[src/rtl/vmips_trace_monitor.sv]
// rtl/vmips_trace_monitor.sv - vector writeback trace monitor with run/halt detection
//
// Purpose: records every vector-register writeback seen while the core is
// running (and while draining after halt) as a {pc, addr, data} entry in a
// circular trace buffer, and raises a sticky done once the run has ended.
//
// Build option: define VMIPS_TRACE_PC_EN to store the PC per entry; when it is
// undefined no PC storage exists and trace_pc reads 32'd0.
//
// Ports:
//   clk, rst             clock; asynchronous active-low reset
//   inst, pc             fetched instruction and its PC (inst == 0 is halt)
//   wb_en/addr/data      vector writeback snoop, lane 0 in the LSBs
//   trace_valid/ready    show-ahead head entry handshake
//   trace_pc/addr/data   head entry fields
//   count                entries held
//   overflow, drop_cnt   sticky overwrite flag, saturating overwrite count
//   cycles               edges spent in RUN or DRAIN (wraps)
//   done                 sticky end-of-run flag

module vmips_trace_monitor #(
  parameter int LANES     = 4,
  parameter int DATA_W    = 32,
  parameter int REG_AW    = 5,
  parameter int DEPTH     = 16,
  parameter int DRAIN_CYC = 2
) (
  input  logic                      clk,
  input  logic                      rst,
  input  logic [31:0]               inst,
  input  logic [31:0]               pc,
  input  logic                      wb_en,
  input  logic [REG_AW-1:0]         wb_addr,
  input  logic [LANES*DATA_W-1:0]   wb_data,
  output logic                      trace_valid,
  input  logic                      trace_ready,
  output logic [31:0]               trace_pc,
  output logic [REG_AW-1:0]         trace_addr,
  output logic [LANES*DATA_W-1:0]   trace_data,
  output logic [$clog2(DEPTH):0]    count,
  output logic                      overflow,
  output logic [15:0]               drop_cnt,
  output logic [31:0]               cycles,
  output logic                      done
);

  localparam int PW  = $clog2(DEPTH);
  localparam int CW  = PW + 1;
  localparam int DCW = $clog2(DRAIN_CYC) + 1;

  typedef enum logic [1:0] {S_IDLE, S_RUN, S_DRAIN, S_DONE} state_t;

  state_t           state_q, state_d;
  logic [DCW-1:0]   drain_q, drain_d;
  logic [PW-1:0]    wptr_q, wptr_d, rptr_q, rptr_d;
  logic [CW-1:0]    count_q, count_d;
  logic             overflow_q, overflow_d;
  logic [15:0]      drop_q, drop_d;
  logic [31:0]      cycles_q, cycles_d;

  logic [LANES*DATA_W-1:0] data_mem_q [DEPTH];
  logic [REG_AW-1:0]       addr_mem_q [DEPTH];

  logic active, push, pop, full;

  // Capture window covers RUN (including the cycle halt is seen) and DRAIN.
  assign active = (state_q == S_RUN) || (state_q == S_DRAIN);
  assign push   = active & wb_en;
  assign full   = (count_q == CW'(DEPTH));
  assign pop    = trace_valid & trace_ready;

  always_comb begin
    state_d = state_q;
    drain_d = drain_q;
    case (state_q)
      S_IDLE:  if (inst != 32'd0) state_d = S_RUN;
      S_RUN: begin
        if (inst == 32'd0) begin
          state_d = S_DRAIN;
          drain_d = DCW'(DRAIN_CYC - 1);
        end
      end
      S_DRAIN: begin
        if (drain_q == '0) state_d = S_DONE;
        else               drain_d = drain_q - 1'b1;
      end
      default: ;
    endcase
  end

  always_comb begin
    wptr_d     = wptr_q;
    rptr_d     = rptr_q;
    count_d    = count_q;
    overflow_d = overflow_q;
    drop_d     = drop_q;
    cycles_d   = active ? cycles_q + 32'd1 : cycles_q;
    if (push) wptr_d = wptr_q + 1'b1;
    // A push into a full buffer without a pop evicts the oldest entry.
    if (pop || (push && full)) rptr_d = rptr_q + 1'b1;
    if (push && !pop && !full)      count_d = count_q + 1'b1;
    else if (pop && !push)          count_d = count_q - 1'b1;
    if (push && full && !pop) begin
      overflow_d = 1'b1;
      if (drop_q != 16'hFFFF) drop_d = drop_q + 16'd1;
    end
  end

  always_ff @(posedge clk or negedge rst) begin
    if (!rst) begin
      state_q    <= S_IDLE;
      drain_q    <= '0;
      wptr_q     <= '0;
      rptr_q     <= '0;
      count_q    <= '0;
      overflow_q <= 1'b0;
      drop_q     <= '0;
      cycles_q   <= '0;
    end else begin
      state_q    <= state_d;
      drain_q    <= drain_d;
      wptr_q     <= wptr_d;
      rptr_q     <= rptr_d;
      count_q    <= count_d;
      overflow_q <= overflow_d;
      drop_q     <= drop_d;
      cycles_q   <= cycles_d;
    end
  end

  // Storage is deliberately not reset; trace_valid gates its use.
  always_ff @(posedge clk) begin
    if (push) begin
      data_mem_q[wptr_q] <= wb_data;
      addr_mem_q[wptr_q] <= wb_addr;
    end
  end

`ifdef VMIPS_TRACE_PC_EN
  logic [31:0] pc_mem_q [DEPTH];

  always_ff @(posedge clk) begin
    if (push) pc_mem_q[wptr_q] <= pc;
  end

  assign trace_pc = pc_mem_q[rptr_q];
`else
  logic unused_pc;
  assign unused_pc = ^pc;
  assign trace_pc  = 32'd0;
`endif

  assign trace_valid = (count_q != '0);
  assign trace_data  = data_mem_q[rptr_q];
  assign trace_addr  = addr_mem_q[rptr_q];
  assign count       = count_q;
  assign overflow    = overflow_q;
  assign drop_cnt    = drop_q;
  assign cycles      = cycles_q;
  assign done        = (state_q == S_DONE);

endmodule

[config.mk]
export PLATFORM = ihp-sg13g2
export DESIGN_NAME = vmips_trace_monitor
export DESIGN_NICKNAME = d
export VERILOG_FILES = /design/src/rtl/vmips_trace_monitor.sv
export SDC_FILE = /design/constraint.sdc
export NUM_CORES = 2
export LEC_CHECK = 0
export BUFFER_PORTS_ARGS = -buffer_cell sg13g2_buf_4
export CAP_MARGIN = 15
export CORE_ASPECT_RATIO = 1.2
export CORE_MARGIN = 17
export CORE_UTILIZATION = 23
export DETAILED_ROUTE_END_ITERATION = 10
export GPL_ROUTABILITY_DRIVEN = 0
export GPL_TIMING_DRIVEN = 0
export RECOVER_POWER = 25
export SLEW_MARGIN = 20
export SYNTH_ARGS = -nofsm -noshare
export SYNTH_HDL_FRONTEND = slang
export SYNTH_SLANG_ARGS = --single-unit
[constraint.sdc]
create_clock -name clk -period 2.7 [get_ports clk]
set_input_delay 0.405 -clock clk [delete_from_list [all_inputs] [get_ports clk]]
set_output_delay 0.405 -clock clk [all_outputs]
set_load 0.02 [all_outputs]
Word level (Yosys, flattened, before mapping)

Memories as Yosys holds them, arrays and structs flattened.
Cells that the tools add are included.
Widths: inputs -> output; s select.

$add $sub $neg: 7
Eq/ne operators: 9
Mux-type cells: 11
Bitwise operators: 2
Reduce and logical (&&, ||, !) cells: 21

Operators by type and width:

| operator              | count |
|---|---|
| $add 32x1->32 const B | 1 |
| $logic_not 32->1      | 1 |
| $reduce_bool 32->1    | 1 |
| $add 16x1->16 const B | 1 |
| $ne 16x16->1 const B  | 1 |
| $mux 2                | 5 |
| $mux 5                | 2 |
| $add 4x1->4 const B   | 2 |
| $pmux 2 s3            | 1 |
| $add 5x1->5 const B   | 1 |
| $eq 5x5->1 const B    | 1 |
| $logic_and 1x1->1     | 5 |
| $reduce_bool 5->1     | 1 |
| $sub 5x1->5 const B   | 1 |
| $eq 2x2->1 const B    | 2 |
| $logic_not 2->1       | 2 |
| $ne 2x1->1 const B    | 2 |
| $ne 2x2->1 const B    | 2 |
| $pmux 2 s2            | 1 |
| $reduce_and 4->1      | 1 |
| $reduce_bool 2->1     | 2 |
| $logic_not 1->1       | 3 |
| $reduce_and 3->1      | 1 |
| $reduce_bool 3->1     | 1 |
| other kinds (6)       | 9 |

Register bits after elaboration: 66
RAM bits: 2128
Bits of input ports: 201
Output and inout bits: 221
Memories: 2

Memory list:

| name       | depth | width | rd ports | clocked after Yosys merged registers in | wr ports | RTL line | RTL |
|---|---|---|---|---|---|---|---|
| data_mem_q | 16    | 128   | 1        | 0                                       | 1        | 61       | `logic [LANES*DATA_W-1:0] data_mem_q [DEPTH];` |
| addr_mem_q | 16    | 5     | 1        | 0                                       | 1        | 62       | `logic [REG_AW-1:0] addr_mem_q [DEPTH];` |

Depth between registers and ports, before layout

Depth in word-level cells: 7
Mapped depth: 12
Depth with buffers taken out: 5

Least setup slack after synthesis

No wires, ideal clock.

Path kind: flip-flop to output port
Start: register rptr_q[0]
End: output trace_data[101]
Arrival: 1222 ps
Required time: 2295 ps
Slack: 1073 ps
Cell stages (with the launch flop): 8
Cell sequence: dfrbpq_1 buf_1 buf_2 buf_2 buf_2 mux4_1 a22oi_1 nand2_1

Cells in the longest elaborated chain, start to end: 1

Ends and longest elaborated chain:

| element                  | RTL line | RTL |
|---|---|---|
| start: declaration       | 55       | `logic [PW-1:0] wptr_q, wptr_d, rptr_q, rptr_d;` |
| start signal: assignment | 123      | `rptr_q <= rptr_d;` |
| $mem_v2 16x128           | --       |  |
| end: declaration         | 39       | `output logic [LANES*DATA_W-1:0] trace_data,` |

No other way between the ends.

Worst setup path in the final report

Same ends and word-level chain as after synthesis.

==> results.json <==
{
  "drt_wl_total_microns": 408000,
  "ys_seq_elements": 2194,
  "grt_max_degree": 17,
  "grt_pass1_vias": 63500,
  "path_class": "register to primary output",
  "dr_wl_metal4_microns": 3600,
  "vias": 56900,
  "hold_path.startpoint": "wb_data[111]",
  "drt-initial-drc-count": 2354,
  "critPathMaxStageDelay_ns": 0.23,
  "ant_nets": 0,
  "seq_area_frac_synth_pct": 58.7,
  "tns_ns": 0,
  "tightest_slew_ns": 0.588,
  "finalHoldViolCount": 0,
  "finalCritPeriodShare_pct": 89.9,
  "grt_pass1_wl_microns": 570000,
  "dp_hpwl_microns": 309000,
  "yosysUniqueCellTypes": 33,
  "post_drt_wl_per_cell_microns": 42.4,
  "portBuffers": 222,
  "cts_tree": "done",
  "drtPass1Iterations": 4,
  "hold_class": "input port to register",
  "holdPathStages": 2,
  "slowest_stage": "mux4_1",
  "cts_max_level": 6,
  "reg2reg_from": "state_q[1]",
  "finalSetupViolCount": 0,
  "r2r-end": "data_mem_q[3][55]",
  "start_util_pct": 23.1,
  "fillers": 50600,
  "status": "complete, but fails checks",
  "grt.overflow.total": 0,
  "clock-sinks": 2194,
  "rsz0062_at_grt": "yes",
  "die-area_sq_um": 858000,
  "fmax_ghz": 0.412,
  "clockBufferDepth": 4,
  "crit_start": "rptr_q[0]",
  "final_core_util_pct": 28.1,
  "final_max_slew_viol_count": 0,
  "arrival_ns": 2.02,
  "clockRootBuffer": "buf_16",
  "track_usage_pct": 5.90,
  "crit_chain": "buf_16 -> buf_2 -> buf_8 -> buf_4 -> mux4_1 -> a22oi_1 -> nand2_2 -> buf_8",
  "relSlewSlack_pct": 76.6,
  "required_ns": 2.30,
  "cts_made_buffers": 344,
  "via_per_inst": 5.91,
  "reg2regPathDepth": 13,
  "power_leakage_uw": 37.4,
  "drive_above_1_share_pct": 10.1,
  "clk_latency_ns": 0.49,
  "die_x_microns": 849,
  "startpoint_type": "register",
  "timing.reg2reg.setup_slack_ns": 0.28,
  "violations": "fanout limit",
  "die_y_microns": 1010,
  "worst_path_most_repeated_cell": "buf_8",
  "synth_area_sq_um": 183000,
  "critPathMaxFanout": 8,
  "fin_nets": 9775,
  "core_sq_um": 794000,
  "drcViolationCount": 0,
  "ir_drop_mv": 33.0,
  "syn_area_per_cell_sq_um": 29.1,
  "area.growth.synth_to_final_pct": 21.7,
  "synthCells": 6291,
  "ys_warn_count": 1,
  "io_pins": 422,
  "clk_pin_slew_ns": 0.03,
  "metal2Wirelength_microns": 212000,
  "endpoint_kind": "primary output",
  "tap_cells": 0,
  "dr_wl_metal3_microns": 192000,
  "skew_ns": 0.0336,
  "drv_cap": 0,
  "min_to": "data_mem_q[13][111]",
  "drv_fanout": 6,
  "antenna_found_initial": 65,
  "min_period_ns": 2.43,
  "power_density_nw_per_um2": 642,
  "top_layer_used": "Metal5",
  "rows": 258
}
## per-layer routing
layer / vias to the layer above / global-route usage [%]
Metal1: 30000 / -
Metal2: 26400 / 13.5
Metal3: 478 / 10.3
Metal4: 72 / 0.0328
Metal5: - / 0
## stage by stage
step,cell area (sq um),worst slack [ns],power [uW],cells,hold slack (ns)
finish,223000,0.273,143000,9626,0.189
global route,223000,-0.0340,149000,9622,-0.127
CTS,226000,-0.0292,145000,9602,0.000391
detailed placement,206000,-0.865,111000,9191,0.276
global placement,202000,-0.369,109000,8671,0.276
floorplan,199000,1.07,96100,8449,0.267
## registers in the layout (all words and copies together) (netlist names)
name and cells:
data_mem_q 2048, addr_mem_q 80, cycles 32, drop_cnt 16, count 5, rptr_q 4, wptr_q 4, drain_q 2
state_q 2, overflow 1
## final cells by class
| class | instances | area [sq um] | share of cell area (%) |
|---|---|---|---|
| sequential | 2194 | 107000 | 48.2 |
| multi-input combinational | 3276 | 65400 | 29.3 |
| clock buffer | 390 | 17700 | 7.93 |
| tie | 2160 | 15700 | 7.04 |
| timing repair buffer | 781 | 8550 | 3.84 |
| buffer | 802 | 7940 | 3.57 |
| inverter | 15 | 81.6 | 0.0366 |
| antenna | 6 | 32.7 | 0.0147 |
| clock inverter | 2 | 12.7 | 0.00570 |
## power breakdown
part | internal [uW] | switching (uW)
Combinational | 23800 | 17800
Clock | 20900 | 10600
Sequential | 64900 | 5030
Total | 110000 | 33500
## worst max-delay path by stage
stage / endpoint / depth (start not counted) / slack (ns)
4_1_cts: trace_data[74] / 8 / -0.03
3_5_place_dp: trace_data[75] / 9 / -0.86
5_1_grt: trace_data[98] / 9 / -0.03
2_1_floorplan: trace_data[101] / 7 / 1.07
6_report: trace_data[101] / 8 / 0.27
3_3_place_gp: trace_data[75] / 8 / -0.37
## critical path: cells and delay by family, from the launching register on
family,cells,cell delay (ns)
muxes,1,0.23
and+or+nand+nor,1,0.21
DFF,1,0.22
AOI/OAI and AO/OA,1,0.17
buffers and inverters,5,0.67
## layout by cell type, fill, tap and decap left out
cell	n
dfrbpq_1	2193
mux2_1	2131
tiehi	2128
buf_1	1064
mux4_1	532
buf_16	415
a22oi_1	268
buf_4	240
buf_2	119
buf_8	117
nand2_1	92
nand2_2	76
xnor2_1	38
tielo	32
nand3_1	22
nand4_1	20
inv_1	16
xor2_1	16
dlygate4sd3_1	16
nor2_1	13
nor3_1	10
and2_1	9
nor4_1	9
and4_1	8
o21ai_1	8
nor2b_1	7
antennanp	6
and3_1	5
or2_1	4
a21oi_1	4
a21o_1	2
dlygate4sd2_1	2
nor4_2	1
nand2b_1	1
inv_2	1
dfrbpq_2	1
## synthesized netlist by cell type (all sizes together)
library cell	number	area [sq um]
xor2	16	232
nor2b	7	63.5
a22oi	268	2910
nor4	10	120
nand3	22	200
nor3	10	134
nand4	20	218
dfrbpq	2194	107000
tielo	1	7.26
mux2	2131	38700
a21oi	4	36.3
buf	804	10400
a21o	2	25.4
nand2	168	1220
inv	15	81.6
tiehi	1	7.26
and2	9	81.6
nand2b	1	9.07
or2	4	36.3
and4	8	116
o21ai	8	72.6
and3	5	63.5
nor2	13	98.0
xnor2	38	552
mux4	532	20300
## cell families (layout without fill, tap and decap cells)
group                     count (synthesis)  after routing  share of synthesized area [%]
xor gates and xnor gates                 54             54                          0.428
and+or+nand+nor                         277            277                           1.29
DFF                                    2194           2194                           58.7
other                                     2           2166                        0.00793
buffers and inverters                   819           1990                           5.73
muxes                                  2663           2663                           32.2
AOI/OAI and AO/OA                       282            282                           1.66
## repair_timing
item / in CTS / in global routing
pin swaps: 42 / 43
setup endpoints to repair: 133 / 115
hold buffers: 16 / 0
endpoints found under the hold margin: 58 / 0
resized for setup: 453 / 111
setup buffers: 4 / 19
No activity file was read; power rests on OpenSTA's default activity.
